--- config.mk ---
export PLATFORM = ihp-sg13g2
export DESIGN_NAME = mcm_product_accumulator
export DESIGN_NICKNAME = d
export VERILOG_FILES = /design/src/rtl/mcm_product_accumulator.sv
export SDC_FILE = /design/constraint.sdc
export NUM_CORES = 1
export LEC_CHECK = 0
export ABC_AREA = 1
export CAP_MARGIN = 20
export CORE_MARGIN = 25
export CORE_UTILIZATION = 50
export DETAILED_ROUTE_END_ITERATION = 10
export DONT_BUFFER_PORTS = 1
export PLACE_DENSITY = 0.65
export SYNTH_ARGS = -nofsm -noshare
export SYNTH_HDL_FRONTEND = slang
export SYNTH_SLANG_ARGS = --single-unit
--- constraint.sdc ---
create_clock -name i_clk -period 5.83 [get_ports i_clk]
set_input_delay 0.2915 -clock i_clk [delete_from_list [all_inputs] [get_ports i_clk]]
set_output_delay 0.2915 -clock i_clk [all_outputs]
set_load 0.03 [all_outputs]
--- src/rtl/mcm_product_accumulator.sv ---
// Accumulates COUNT signed products per block into a wide sum and presents the
// block result on a registered valid/ready port, with early flush and overflow flag.
module mcm_product_accumulator #(
  parameter int WIDTH     = 32,
  parameter int ACC_WIDTH = 40,
  parameter int COUNT     = 8,
  localparam int CW       = $clog2(COUNT + 1)
) (
  input  logic                 i_clk,
  input  logic                 i_rst,
  input  logic                 i_valid,
  output logic                 o_ready,
  input  logic [WIDTH-1:0]     i_data0,
  input  logic                 i_flush,
  output logic                 o_valid,
  input  logic                 i_ready,
  output logic [ACC_WIDTH-1:0] o_data0,
  output logic [CW-1:0]        o_count,
  output logic                 o_overflow
);

  localparam logic [0:0] S_ACCUM = 1'b0;
  localparam logic [0:0] S_HOLD  = 1'b1;

  logic [0:0]           state;
  logic [ACC_WIDTH-1:0] acc;
  logic [CW-1:0]        cnt;
  logic                 ovf;

  logic [ACC_WIDTH-1:0] operand;
  logic [ACC_WIDTH-1:0] sum;
  logic                 ovf_now;
  logic                 accept;
  logic                 close;
  logic [ACC_WIDTH-1:0] final_sum;
  logic [CW-1:0]        final_cnt;
  logic                 final_ovf;

  // Both handshake outputs decode directly from the state register, so they
  // carry no combinational path from any input.
  assign o_ready = (state == S_ACCUM);
  assign o_valid = (state == S_HOLD);

  assign operand = ACC_WIDTH'($signed(i_data0));
  assign sum     = acc + operand;
  assign ovf_now = (acc[ACC_WIDTH-1] == operand[ACC_WIDTH-1]) &&
                   (sum[ACC_WIDTH-1] != acc[ACC_WIDTH-1]);
  assign accept  = i_valid && o_ready;

  // A flush with an empty block only closes if a sample lands in the same cycle.
  assign close = (accept && (cnt == CW'(COUNT - 1))) ||
                 (i_flush && o_ready && ((cnt != '0) || accept));

  assign final_sum = accept ? sum : acc;
  assign final_cnt = accept ? cnt + CW'(1) : cnt;
  assign final_ovf = ovf || (accept && ovf_now);

  // NOTE: all state uses non-blocking assignments so every register samples
  // pre-edge values; blocking here would create order-dependent simulation.
  always_ff @(posedge i_clk or posedge i_rst) begin
    if (i_rst) begin
      state      <= S_ACCUM;
      acc        <= '0;
      cnt        <= '0;
      ovf        <= 1'b0;
      o_data0    <= '0;
      o_count    <= '0;
      o_overflow <= 1'b0;
    end else begin
      case (state)
        S_ACCUM: begin
          if (close) begin
            o_data0    <= final_sum;
            o_count    <= final_cnt;
            o_overflow <= final_ovf;
            acc        <= '0;
            cnt        <= '0;
            ovf        <= 1'b0;
            state      <= S_HOLD;
          end else if (accept) begin
            acc <= sum;
            cnt <= cnt + CW'(1);
            ovf <= ovf || ovf_now;
          end
        end
        default: begin
          // Result registers hold until the downstream handshake completes.
          if (i_ready) state <= S_ACCUM;
        end
      endcase
    end
  end

endmodule

--- ihp-sg13g2_excerpts/config.mk ---
# From ihp-sg13g2/config.mk (excerpt)
# The design's config.mk overrides what is set with ?=.
export DONT_USE_CELLS += \
sg13g2_lgcp_1 \
sg13g2_sighold \
sg13g2_slgcp_1 \
sg13g2_dfrbp_2
export IO_PLACER_V ?= Metal2
export IO_PLACER_H ?= Metal3
export CORE_MARGIN ?= 17.5
export PLACE_DENSITY ?= 0.65
export MIN_ROUTING_LAYER    ?= Metal2
export MAX_ROUTING_LAYER    ?= Metal5
--- ihp-sg13g2_excerpts/tech.lef ---
# From ihp-sg13g2/lef/sg13g2_tech.lef (excerpt)
LAYER Metal1
  TYPE ROUTING ;
  DIRECTION HORIZONTAL ;
  PITCH 0.42 ;
  WIDTH 0.16 ;
END Metal1
LAYER Metal2
  TYPE ROUTING ;
  DIRECTION VERTICAL ;
  PITCH 0.48 ;
  WIDTH 0.20 ;
END Metal2
LAYER Metal3
  TYPE ROUTING ;
  DIRECTION HORIZONTAL ;
  PITCH 0.42 ;
  WIDTH 0.20 ;
END Metal3
LAYER Metal4
  TYPE ROUTING ;
  DIRECTION VERTICAL ;
  PITCH 0.48 ;
  WIDTH 0.20 ;
END Metal4
LAYER Metal5
  TYPE ROUTING ;
  DIRECTION HORIZONTAL ;
  PITCH 0.42 ;
  WIDTH 0.20 ;
END Metal5
# From ihp-sg13g2/lef/sg13g2_stdcell.lef (excerpt)
SITE CoreSite
  CLASS CORE ;
  SIZE 0.48 BY 3.78 ;
END CoreSite
--- ihp-sg13g2_excerpts/setRC.tcl ---
# From ihp-sg13g2/setRC.tcl (excerpt)
# kohm/um and pF/um, for estimates until the routed wires are extracted.
set_layer_rc -layer Metal2 -resistance 2.53519E-03 -capacitance 1.69121E-04
set_layer_rc -layer Metal3 -resistance 1.54329E-03 -capacitance 1.82832E-04
set_layer_rc -layer Metal4 -resistance 6.31424E-04 -capacitance 1.66454E-04
set_layer_rc -layer Metal5 -resistance 6.84051E-04 -capacitance 8.57431E-05
set_wire_rc -signal -resistance 2.07259E-03 -capacitance 1.73072E-04
set_wire_rc -clock -resistance 2.48603E-03 -capacitance 1.44812E-04
--- ihp-sg13g2_excerpts/cells.lib ---
/* Excerpt of the cell library that the flow read, with its values unchanged. It holds, for a
   selection of cell families, the type with the most total area after synthesis of run 1. It also
   covers part of the worst setup path after layout of run 1. Delay tables are given for some arcs
   of that path, cut to the rows and columns near its slews and loads. Further tables are examples,
   with their first few index points only. Everything else is left out. */
/* ihp-sg13g2/lib/sg13g2_stdcell_typ_1p20V_25C.lib */
library (sg13g2_stdcell_typ_1p20V_25C) {
  delay_model : table_lookup;
  capacitive_load_unit (1,pf);
  leakage_power_unit : "1pW";
  time_unit : "1ns";
  voltage_unit : "1V";
  nom_temperature : 25;
  nom_voltage : 1.2;
  operating_conditions (sg13g2_stdcell_typ_1p20V_25C) {
    process : 1;
    temperature : 25;
    voltage : 1.2;
  }
  lu_table_template (TIMING_DELAY_7x7ds1) {
    variable_1 : input_net_transition;
    variable_2 : total_output_net_capacitance;
  }
  power_lut_template (passive_POWER_7x1ds1) {
    variable_1 : input_transition_time;
  }
  cell (sg13g2_dfrbpq_1) {
    area : 48.9888;
    cell_leakage_power : 510.516;
    pin (Q) {
      direction : "output";
      function : "IQ";
      max_capacitance : 0.3;
      timing () {
        related_pin : "CLK";
        timing_sense : non_unate;
        timing_type : rising_edge;
        cell_rise (TIMING_DELAY_7x7ds1) {
          index_1 ("0.0186, 0.0966, 0.174");
          index_2 ("0.001, 0.0234, 0.039");
          values ( \
            "0.156312, 0.221556, 0.264872", \
            "0.193883, 0.259702, 0.303134", \
            "0.219552, 0.28525, 0.328671" \
          );
        }
      }
    }
    pin (CLK) {
      direction : "input";
      capacitance : 0.00276968;
      internal_power () {
        rise_power (passive_POWER_7x1ds1) {
          index_1 ("0.0186, 0.0966, 0.174");
          values ( \
            "0.0110468, 0.0106605, 0.0106869" \
          );
        }
      }
    }
    pin (D) {
      direction : "input";
      capacitance : 0.00141962;
    }
    pin (RESET_B) {
      direction : "input";
      capacitance : 0.00508666;
    }
    ff (IQ,IQN) {
      clear : "RESET_B'";
      clocked_on : "CLK";
      next_state : "D";
    }
  }
  cell (sg13g2_nand2_1) {
    area : 7.2576;
    cell_leakage_power : 81.2456;
    pin (Y) {
      direction : "output";
      function : "!(A*B)";
      max_capacitance : 0.3;
      timing () {
        related_pin : "A";
        timing_sense : negative_unate;
        timing_type : combinational;
        cell_rise (TIMING_DELAY_7x7ds1) {
          index_1 ("0.0186, 0.0966");
          index_2 ("0.001, 0.0234");
          values ( \
            "0.022718, 0.0868603", \
            "0.0437056, 0.129513" \
          );
        }
      }
    }
    pin (A) {
      direction : "input";
      capacitance : 0.00288593;
    }
    pin (B) {
      direction : "input";
      capacitance : 0.00297812;
    }
  }
  cell (sg13g2_nand2_2) {
    area : 10.8864;
    pin (Y) {
      direction : "output";
      function : "!(A*B)";
      max_capacitance : 0.6;
      timing () {
        related_pin : "A";
        timing_sense : negative_unate;
        timing_type : combinational;
        cell_rise (TIMING_DELAY_7x7ds1) {
          index_1 ("0.0186, 0.0966, 0.174");
          index_2 ("0.001, 0.0468, 0.078");
          values ( \
            "0.0204448, 0.0866931, 0.130066", \
            "0.0389719, 0.129352, 0.17423", \
            "0.0479238, 0.162963, 0.213153" \
          );
        }
        cell_fall (TIMING_DELAY_7x7ds1) {
          index_1 ("0.0186, 0.0966, 0.174");
          index_2 ("0.001, 0.0468");
          values ( \
            "0.027759, 0.128487", \
            "0.0486642, 0.169885", \
            "0.0604594, 0.205843" \
          );
        }
      }
    }
    pin (A) {
      direction : "input";
      capacitance : 0.00559162;
    }
    pin (B) {
      direction : "input";
      capacitance : 0.00571313;
    }
  }
  cell (sg13g2_nand3_1) {
    area : 9.072;
    pin (Y) {
      direction : "output";
      function : "!(A*B*C)";
      max_capacitance : 0.3;
      timing () {
        related_pin : "A";
        timing_sense : negative_unate;
        timing_type : combinational;
        cell_rise (TIMING_DELAY_7x7ds1) {
          index_1 ("0.0186, 0.0966");
          index_2 ("0.001, 0.0234");
          values ( \
            "0.0256186, 0.0893872", \
            "0.0492942, 0.132368" \
          );
        }
        cell_fall (TIMING_DELAY_7x7ds1) {
          index_1 ("0.0186, 0.0966, 0.174");
          index_2 ("0.001, 0.0234");
          values ( \
            "0.0439296, 0.180243", \
            "0.0694206, 0.217081", \
            "0.0856332, 0.252329" \
          );
        }
      }
    }
    pin (A) {
      direction : "input";
      capacitance : 0.00287977;
    }
    pin (B) {
      direction : "input";
      capacitance : 0.00300949;
    }
    pin (C) {
      direction : "input";
      capacitance : 0.00297917;
    }
  }
  cell (sg13g2_nor2_1) {
    area : 7.2576;
    cell_leakage_power : 82.9235;
    pin (Y) {
      direction : "output";
      function : "!(A+B)";
      max_capacitance : 0.3;
    }
    pin (A) {
      direction : "input";
      capacitance : 0.00304068;
    }
    pin (B) {
      direction : "input";
      capacitance : 0.00291906;
    }
  }
  cell (sg13g2_o21ai_1) {
    area : 9.072;
    pin (Y) {
      direction : "output";
      function : "!((A1+A2)*B1)";
      max_capacitance : 0.3;
      timing () {
        related_pin : "A1";
        timing_sense : negative_unate;
        timing_type : combinational;
        cell_rise (TIMING_DELAY_7x7ds1) {
          index_1 ("0.0186, 0.0966, 0.174");
          index_2 ("0.001, 0.0234, 0.039");
          values ( \
            "0.0668415, 0.223627, 0.330984", \
            "0.0953483, 0.256032, 0.363672", \
            "0.113884, 0.283765, 0.391799" \
          );
        }
      }
    }
    pin (A1) {
      direction : "input";
      capacitance : 0.00337155;
    }
    pin (A2) {
      direction : "input";
      capacitance : 0.0033406;
    }
    pin (B1) {
      direction : "input";
      capacitance : 0.00320963;
    }
  }
}
# --- After elaboration in Yosys (flattened, before gate mapping) ---
# Cells that the tools add are included.
word_totals:
  ff_bits: 91
  input_bits: 37
  out_inout_bits: 47
  elab_cells: 36
op_classes:
  add_sub_neg: 2
  n_eq_ne: 3
  muxes: 9
  n_bitwise: 1
  n_reduce_logical: 14
ops:
  columns: ["cell", "count"]
  rows:
  - ["40-bit 2-to-1 mux", 2]
  - ["40-bit adder", 1]
  - ["4-bit 2-to-1 mux", 2]
  - ["1-bit logical AND", 6]
  - ["1-bit 2-to-1 mux", 5]
  - ["4-bit by 1-bit adder with 4-bit output (second input constant)", 1]
  - ["4-bit by 3-bit == test with 1-bit output (second input constant)", 1]
  - ["1-bit logical OR", 4]
  - ["2-bit AND reduction", 2]
  - ["4-bit nonzero test", 1]
  - ["2-bit nonzero test", 1]
  - ["1-bit == test", 1]
  - ["1-bit != test", 1]
  - ["1-bit NOT", 1]

# --- Depth between registers and ports, before layout ---
# Gate-level depths: netlist of run 1.
depth:
  ltp_word: 7
  ltp_mapped: 36
  mapped_depth_nobuf: 36

# --- Worst setup path before layout of run 1 ---
# Ideal clock, no wire load.
synth_path:
  path_kind: "input port to flip-flop"
  from: "input i_data0[0]"
  to: "register o_data0[34]"
  setup_time_ns: 0.123
  t_arrival_ns: 2.228
  t_required_ns: 5.707
  slack_ns: 3.479
  stages: 30
  path_buffers: 0
  path_cell_list: "nand2_2 o21ai_1 nand2_2 nand3_1 nand3_1 nand3_1 nand3_1 nand2b_2 nand3_1 nand2_2 nand3_1 nand2_2 nand3_1 nand2_2 nand3_1 nand2_2 nand3_1 nand2_2 nand2_2 nand2_2 nand3_1 nand2_2 nand2_2 nand2_2 nand2_2 nand2_1 xnor2_1 nand2_2 nand3_1 o21ai_1"
synth_via:
  elab_chain_len: 2
synth_rtl:
  columns: ["item", "line", "source"]
  rows:
  - ["start: declaration", "13", "input logic [WIDTH-1:0] i_data0,"]
  - ["40-bit adder", "45", "assign sum = acc + operand;"]
  - ["40-bit 2-to-1 mux", null, null]
  - ["end signal: assignment", "73", "o_data0 <= final_sum;"]
  - ["end: declaration", "17", "output logic [ACC_WIDTH-1:0] o_data0,"]
# Every way passes these cells.
# A chain may end at the register's enable or synchronous reset.

# --- Worst setup path in the final report of run 1 ---
layout_path:
  from: "register acc[0]"
  to: "register o_data0[39]"
layout_via:
  elab_chain_len: 2
layout_rtl:
  columns: ["item", "line", "source"]
  rows:
  - ["start: declaration", "26", "logic [ACC_WIDTH-1:0] acc;"]
  - ["start signal: assignment", "81", "acc <= sum;"]
  - ["40-bit adder", "45", null]
  - ["40-bit 2-to-1 mux", null, null]
# Every way passes these cells.

# --- Cells and area after synthesis of run 1, for the excerpt's cell types ---
synth_cell_usage:
  columns: ["cell", "count", "total_area_um2"]
  rows:
  - ["dfrbpq_1", 91, 4458.0]
  - ["nor2_1", 144, 1045.1]
  - ["nand2_1", 133, 965.3]
  - ["o21ai_1", 37, 335.7]
  - ["nand3_1", 35, 317.5]
  - ["nand2_2", 22, 239.5]
  - ["types not in the excerpt (19)", 282, 2590.9]
  - ["all cells", 744, 9951.9]

# --- Worst setup path after layout of run 1, arc by arc ---
# With extracted wires. A load is pins plus wire; the timer also models wire resistance, so a delay can differ from the table's value at that load.
layout_path_start:
  path_kind: "flip-flop to flip-flop"
  launch_clock_arrival_ns: 0.2917
layout_path_arcs:
  columns: ["cell", "pins", "edges", "wire_delay_in_ns", "input_transition_ns", "fanout", "load_cap_pF", "cell_delay_ns"]
  rows:
  - ["dfrbpq_1", "CLK -> Q", "rise -> rise", 0.0000, 0.0286, 2, 0.0192, 0.2139]
  - ["nand2_2", "A -> Y", "rise -> fall", 0.0004, 0.0854, 2, 0.0131, 0.0767]
  - ["o21ai_1", "A1 -> Y", "fall -> rise", 0.0002, 0.0592, 2, 0.0104, 0.1486]
  - ["nand2_2", "A -> Y", "rise -> fall", 0.0001, 0.1349, 3, 0.0123, 0.0874]
  - ["nand3_1", "A -> Y", "fall -> rise", 0.0001, 0.0650, 3, 0.0113, 0.0742]
  - ["nand3_1", "A -> Y", "rise -> fall", 0.0001, 0.0717, 1, 0.0045, 0.0836]
  - ["nand2_1", "A -> Y", "fall -> rise", 0.0000, 0.0680, 2, 0.0120, 0.0744]
  - ["nand2_1", "A -> Y", "rise -> fall", 0.0001, 0.0684, 1, 0.0034, 0.0559]
  - ["nand2_1", "A -> Y", "fall -> rise", 0.0000, 0.0399, 2, 0.0073, 0.0482]
  - ["nand3_1", "A -> Y", "rise -> fall", 0.0000, 0.0419, 1, 0.0033, 0.0658]
  - ["nand2_1", "A -> Y", "fall -> rise", 0.0000, 0.0559, 2, 0.0103, 0.0637]
  - ["nand2_1", "A -> Y", "rise -> fall", 0.0001, 0.0563, 1, 0.0034, 0.0522]
  - ["[... 13 more ...]", null, null, null, null, null, null, null]
  - ["nand3_1", "A -> Y", "rise -> fall", 0.0003, 0.0601, 1, 0.0063, 0.0909]
  - ["nand2_1", "A -> Y", "fall -> rise", 0.0001, 0.0810, 2, 0.0104, 0.0736]
  - ["nand2_1", "A -> Y", "rise -> fall", 0.0000, 0.0609, 1, 0.0062, 0.0668]
  - ["nand2_2", "A -> Y", "fall -> rise", 0.0001, 0.0525, 2, 0.0116, 0.0463]
  - ["nand2_1", "A -> Y", "rise -> fall", 0.0001, 0.0444, 2, 0.0078, 0.0681]
  - ["nand2_1", "A -> Y", "fall -> rise", 0.0001, 0.0612, 2, 0.0070, 0.0546]
  - ["nand2_1", "A -> Y", "rise -> fall", 0.0000, 0.0489, 1, 0.0033, 0.0492]
  - ["nand2_1", "A -> Y", "fall -> rise", 0.0000, 0.0418, 2, 0.0078, 0.0503]
  - ["nand2_1", "A -> Y", "rise -> fall", 0.0001, 0.0551, 1, 0.0035, 0.0522]
  - ["nand2_1", "A -> Y", "fall -> rise", 0.0000, 0.0510, 2, 0.0070, 0.0510]
  - ["nand3_1", "A -> Y", "rise -> fall", 0.0000, 0.0446, 1, 0.0035, 0.0680]
  - ["nand2_1", "A -> Y", "fall -> rise", 0.0000, 0.0628, 1, 0.0032, 0.0421]
layout_capture:
  t_arrival_ns: 2.8277
  t_required_ns: 6.0061
  slack_ns: 3.1784

==> impl_metrics.csv, run 1 <==
group,metric,value,unit
sta,relSlewSlack,85.0,%
pwr,ir_drop,3790,µV
status,status,"complete, but fails checks",
clocking,postCtsSetupRepairBufs,0,
worst_setup_path,required,6.01,ns
worst_setup_path,crit_fanout,4,
finish,layout-drive-gt1-share,5.34,%
clocking,clk_path_buf_depth,2,
global_routing,overflow,0,
yosys,yosysWarnings,1,
routing,antenna_left,0,
yosys,synth_common_cells,"144 x nor2_1, 133 x nand2_1, 91 x dfrbpq_1, 82 x a21oi_1, 78 x inv_1",
yosys,synth_ff_type,"dfrbpq_1",
routing,first_pass_iters,4,
yosys,synth_area_per_cell,13.4,µm²
routing,wl_per_cell,23.0,µm
routing,drtIter0Drc,202,
place,gp_congestion,0.491,
global_routing,grt_max_degree,17,
pwr,p_leak,579,nW
clocking,cts_resized,0,
job,drv_cap,0,
yosys,synth.most_common_cell,"nor2_1",
sta,hold_viol,0,
finish,syn2layout_area_growth,8.40,%
floorplanning,die_x,191,µm
worst_setup_path,slowest_stage,"dfrbpq_1",
worst_hold_path,hold_class,"input pin to register",
sta,rsz0062_at_grt,"false",
worst_setup_path,critPathMaxStageDelay,0.21,ns
finish,n_antenna_cell,0,
worst_setup_path,critPathArrivalTime,2.83,ns
yosys,synth_top_area_share,44.8,%
status,violations,"fanout limit",
yosys,ys_seq_area_share,44.8,%
yosys,synthTopCellsByArea,"dfrbpq_1 45%, nor2_1 11%, nand2_1 9.7%",
worst_setup_path,start_kind,"register",
worst_setup_path,path_common_cell,"nand2_1",
floorplanning,row_count,36,
sta,tns,0,ns
sta,fmax,377,MHz
pwr,power-per-cell-area,274,nW/µm²
clocking,hold_buffers,0,
place,dpl.hpwl,14700,µm
sta,slew_viol_final,0,
sta,min_period,2.65,ns
global_routing,first_global_vias,4712,
clocking,cts_tree,"built",
clocking,insertion_delay,0.29,ns
floorplanning,io_pins,84,
yosys,yosys.area.top_type,"dfrbpq_1",
routing,drcViolationCount,0,
sta,finalSetupViolations,0,
clocking,cts_root_buffer,"buf_8",
floorplanning,dieArea,36500,µm²
worst_setup_path,crit_path_end_kind,"register",
routing,vias,4606,
finish,nFillCells,1060,
clocking,cts_buffers,17,
floorplanning,die_h,191,µm
yosys,syn_inst,744,
clocking,clk_pin_slew,0.03,ns
floorplanning,taps,0,
worst_setup_path,crit_type,"register to register",
floorplanning,start_util,52.0,%
global_routing,antenna_found_initial,0,
yosys,synth_area,9950,µm²
worst_setup_path,reg2reg_slack,3.18,ns
routing,wl,18100,µm
routing,viasPerCell,5.86,
clocking,cts.sinks,91,
yosys,synth-seq-cells,91,
floorplanning,core-area,19100,µm²
global_routing,grt_usage,6.87,%
place,pre_cts_ws,3.14,ns
sta,fin_skew,0.00253,ns
sta,setup_ws,3.18,ns
yosys,yosysUniqueCellTypes,25,
yosys,synth_fp_nets,781,
global_routing,grt_first_pass_wirelength,29100,µm
sta,fanout_violations,1,
sta,worst_slew_pin_slew,0.376,ns
sta,period_share,45.5,%
clocking,h-tree-depth,4,
finish,final_nets,820,
place,io_buffers,0,
## power by group
| group | internal (mW) | switching (mW) |
|---|---|---|
| registers | 1.24 | 0.264 |
| clock network | 0.413 | 0.194 |
| logic | 0.335 | 0.519 |
## registers in the layout, summed over array words and instances, names as in the netlist
signal and cells:
o_valid 1, ovf 1, cnt 4, acc 40, o_overflow 1, o_data0 40
o_count 4
## critical path, delay by kind of cell (launching register included)
kind	cells	cell delay (ns)
flip-flops	1	0.21
AND/OR/NAND/NOR	35	2.15
AO/OA/AOI/OAI	1	0.15
## layout by cell type, fill, tap and decap left out
cell type,count
nor2b_1,13
nand2b_1,17
nand3_1,35
mux2_1,2
nor2_1,144
a21o_1,2
nand2_1,133
buf_16,16
buf_8,1
inv_1,83
and2_1,4
nand2b_2,1
buf_1,44
a22oi_1,2
nand2_2,22
and3_1,8
xor2_1,20
dfrbpq_1,91
nor3_1,3
xnor2_1,18
o21ai_1,37
inv_4,1
nor2_2,1
or2_1,6
a21oi_1,82
## logic make-up (layout without fill, tap and decap cells)
group	after synthesis	count (layout)	share of synthesized area, %
compound gates	123	123	11.3
flops	91	91	44.8
simple gates	387	387	31.0
mux	2	2	0.365
xor+xnor	38	38	5.54
buf+inv	103	145	6.98
## per-layer routing
layer / global-route usage (%) / vias up / wire length (µm)
Metal5: 0 / - / 0
Metal4: 0 / 0 / 258
Metal3: 11.0 / 60 / 7830
Metal2: 17.1 / 2053 / 9990
Metal1: - / 2493 / -
## metrics by stage
stage | power, mW | area [µm²] | hold WS [ns] | utilization, % | instances
floorplan | 2.17 | 9950 | 0.262 | - | 744
global route | 3.16 | 10800 | 0.0570 | 56.4 | 786
finish | 2.96 | 10800 | 0.0768 | 56.4 | 786
global placement | 2.35 | 10000 | 0.274 | 52.3 | 764
CTS | 2.99 | 10800 | 0.0637 | 56.4 | 786
detailed placement | 2.37 | 10000 | 0.276 | 52.3 | 764
## worst paths after layout
| path | startpoint | end | cells after the start |
|---|---|---|---|
| setup reg to reg | acc[0]$_DFFE_PP0N_ | o_data0[39]$_DFFE_PP0P_ | 36 |
| setup / recovery | acc[0]$_DFFE_PP0N_ | o_data0[39]$_DFFE_PP0P_ | 36 |
| max in group asynchronous | i_rst | acc[33]$_DFFE_PP0N_ | 5 |
| min in group asynchronous | i_rst | o_data0[19]$_DFFE_PP0P_ | 1 |
| hold / removal | i_ready | o_valid$_DFF_PP0_ | 1 |
| hold reg to reg | ovf$_DFFE_PP0P_ | ovf$_DFFE_PP0P_ | 2 |
## final cells by class
type	count	area, µm²	area share [%]
multi-input cells	550	4800	44.5
flip-flops and latches	91	4460	41.3
clock inverters	5	27.2	0.252
clock buffers	17	749	6.95
inverters	79	435	4.04
repair buffers	44	319	2.96
Note: power is estimated with default switching activity, not from simulation.
==> inputs of run 2 (changes only) <==
Settings changed: ABC_AREA 1 to 0.
Clock period 5.83 ns to 2.7 ns, I/O delays scaled along.
==> impl_metrics.csv, run 2 <==
group,metric,value,unit
yosys,synth_compound_area_share,15.0,%
yosys,yosysWarnings,1,
place,gp_congestion,0.483,
worst_setup_path,crit_family,"compound AO/OA/AOI/OAI gates",
sta,fin_skew,0.00507,ns
clocking,cts.sinks,91,
floorplanning,core-area,20800,µm²
yosys,synth_top_area_share,42.1,%
worst_setup_path,slowest_stage,"a221oi_1",
sta,tns,0,ns
floorplanning,die_h,196,µm
sta,worst_slew_pin_slew,0.378,ns
worst_setup_path,crit_buf_inv,1,
status,status,"complete, but fails checks",
worst_setup_path,crit_path_end_kind,"register",
sta,hold_viol,0,
global_routing,grt_first_pass_wirelength,32800,µm
global_routing,grt_usage,7.38,%
worst_setup_path,rr_worst_depth,12,
finish,n_antenna_cell,0,
sta,finalSetupViolations,0,
clocking,postCtsSetupRepairBufs,0,
clocking,cts_tree,"built",
sta,slew_viol_final,0,
place,dpl_cell_area,10500,µm²
clocking,cts_buffers,17,
sta,relSlewSlack,84.9,%
clocking,clk_pin_slew,0.03,ns
clocking,h-tree-depth,4,
sta,fmax,418,MHz
routing,wl,20900,µm
place,dpl.hpwl,16500,µm
worst_setup_path,critPathArrivalTime,2.57,ns
yosys,synth_area_per_cell,14.6,µm²
routing,routed-wl-metal3,9080,µm
finish,final_nets,787,
clocking,clk_path_buf_depth,2,
floorplanning,taps,0,
pwr,internal_power,4.22,mW
sta,fanout_violations,1,
floorplanning,row_count,38,
yosys,synth.most_common_cell,"nor2_1",
worst_setup_path,reg2reg_from,"acc[0]$_DFFE_PP0N_",
place,io_buffers,0,
pwr,pwr-share-seq,52.3,%
yosys,synth-seq-cells,91,
worst_hold_path,hold_class,"input pin to register",
job,drv_cap,0,
finish,reg_top3,"acc x40, o_data0 x40",
worst_hold_path,min_path_cells,3,
place,pre_cts_ws,0.325,ns
global_routing,use_metal2,18.5,%
routing,metal4_wirelength,711,µm
pwr,ir_drop,7000,µV
global_routing,overflow,0,
finish,stdcell_area,11300,µm²
worst_hold_path,hold_path_startpoint,"i_data0[0]",
sta,min_period,2.39,ns
yosys,synth_ff_type,"dfrbpq_1",
yosys,synthTopCellsByArea,"dfrbpq_1 42%, nor2_1 8.1%, xnor2_1 6.3%",
yosys,syn_inst,727,
pwr,clkPwrFrac,21.1,%
floorplanning,io_pins,84,
sta,period_share,88.7,%
worst_setup_path,crit_type,"register to register",
global_routing,first_global_vias,4866,
worst_setup_path,crit_fanout,7,
global_routing,antenna_found_initial,0,
pwr,comb_power_share,26.6,%
clocking,insertion_delay,0.30,ns
routing,viasPerCell,6.60,
worst_setup_path,start_kind,"register",
worst_setup_path,crit_chain,"a22oi_1 > or3_1 > a221oi_1 > o21ai_1 > a21oi_1 > a221oi_1 > buf_1 > o21ai_1 > and4_1 > a22oi_1 > or3_1 > a21oi_1",
yosys,ys_seq_area_share,42.1,%
routing,vias,4973,
global_routing,grt_use_metal4,0.0798,%
pwr,power.switching,2.02,mW
sta,setup_ws,0.306,ns
finish,syn2layout_area_growth,7.06,%
routing,drtIter0Drc,278,
yosys,synth-simple-area-share,27.2,%
floorplanning,die_x,196,µm
routing,antenna_left,0,
status,violations,"fanout limit",
pwr,p_leak,658,nW
routing,drcViolationCount,0,
global_routing,grt_max_degree,17,
floorplanning,dieArea,38200,µm²
yosys,yosysUniqueCellTypes,33,
worst_setup_path,critPathMaxStageDelay,0.30,ns
yosys,synth_area,10600,µm²
yosys,synthMuxAreaShare,1.20,%
pwr,power-per-cell-area,551,nW/µm²
finish,layout-drive-gt1-share,3.85,%
yosys,yosys.area.top_type,"dfrbpq_1",
finish,final_common_cell,"nor2_1",
yosys,synth_fp_nets,764,
yosys,synth_comb_area_leader,"simple AND/OR/NAND/NOR gates",
floorplanning,start_util,50.8,%
routing,first_pass_iters,4,
global_routing,metal3_usage,11.7,%
clocking,cts_root_buffer,"buf_8",
finish,final_cell_mix,"118 x nor2_1, 91 x dfrbpq_1, 64 x a21oi_1",
worst_hold_path,hold_end,"o_data0[0]$_DFFE_PP0P_",
worst_setup_path,reg2reg_to,"acc[39]$_DFFE_PP0N_",
routing,wl_per_cell,27.7,µm
global_routing,grt-busiest-layer,"Metal2",
sta,rsz0062_at_grt,"false",
pwr,switching_share,32.4,%
yosys,synth-xor-area-share,8.78,%
yosys,synth_common_cells,"118 x nor2_1, 91 x dfrbpq_1, 64 x a21oi_1, 59 x o21ai_1, 58 x nand2_1",
worst_setup_path,required,2.88,ns
routing,metal2_length,11000,µm
worst_setup_path,reg2reg_slack,0.31,ns
## run 2: changes by cell type after synthesis, sizes merged, moves of 12 or more
cell,change
a21oi,-18
a22oi,+12
and2,+16
buf,+29
inv,-56
nand2,-97
nand3,-15
nor2,-25
nor3,+17
o21ai,+22
or3,+14
xnor2,+28
## run 2: worst min-delay path, cell delays in order
cell and delay [ns]:
nand2_1 0.03, xor2_1 0.07, o21ai_1 0.06
## run 2: power groups by stage
stage                     Clock, mW  Sequential [mW]  Combinational (mW)
after global routing           1.39             3.33                1.88
after floorplan                   0             3.10                1.44
final                          1.32             3.26                1.66
after global placement            0             3.29                1.61
after detailed placement          0             3.30                1.65
after CTS                      1.34             3.29                1.66
## run 2: through the flow
stage	utilization (%)	std cells	hold slack, ns	power, mW
after global routing	54.4	753	0.0134	6.61
after floorplan	-	727	0.209	4.55
after CTS	54.4	753	0.0174	6.30
final	54.4	753	0.0429	6.24
after global placement	50.5	728	0.215	4.90
after detailed placement	50.5	728	0.216	4.95
## run 2: timing repair
action                                 4_1_cts  5_1_grt
endpoints found under the hold margin        4        0
hold buffers                                 3        0
resized for setup                            0        0
## run 2: how the worst max path moves through the flow
stage	startpoint	endpoint	slack, ns	cells past startpoint
floorplan	acc[7]$_DFFE_PP0N_	o_data0[36]$_DFFE_PP0P_	0.73	14
global placement	acc[4]$_DFFE_PP0N_	o_data0[36]$_DFFE_PP0P_	0.40	11
detailed placement	acc[4]$_DFFE_PP0N_	o_data0[32]$_DFFE_PP0P_	0.33	11
CTS	acc[4]$_DFFE_PP0N_	o_data0[25]$_DFFE_PP0P_	0.33	12
global route	acc[0]$_DFFE_PP0N_	o_data0[38]$_DFFE_PP0P_	0.08	11
finish	acc[0]$_DFFE_PP0N_	acc[39]$_DFFE_PP0N_	0.31	12
## run 2: cell families after synthesis
group	after synthesis
and+or+nand+nor	328
xor gates and xnor gates	64
buffers and inverters	76
muxes	7
AOI/OAI and AO/OA	161
DFF	91
## run 2: layout make-up
cell class	instances	area, µm²
Fill cell	1137	9490
Multi-Input combinational cell	560	5530
Sequential cell	91	4460
Clock buffer	17	749
Timing Repair Buffer	57	445
Inverter	23	125
Clock inverter	5	27.2
## run 2: metal layers
metal / share of wire, % / vias to the layer above
Metal1: - / 2599
Metal2: 53 / 2237
Metal3: 44 / 133
Metal4: 3.4 / 4
Metal5: 0.14 / -
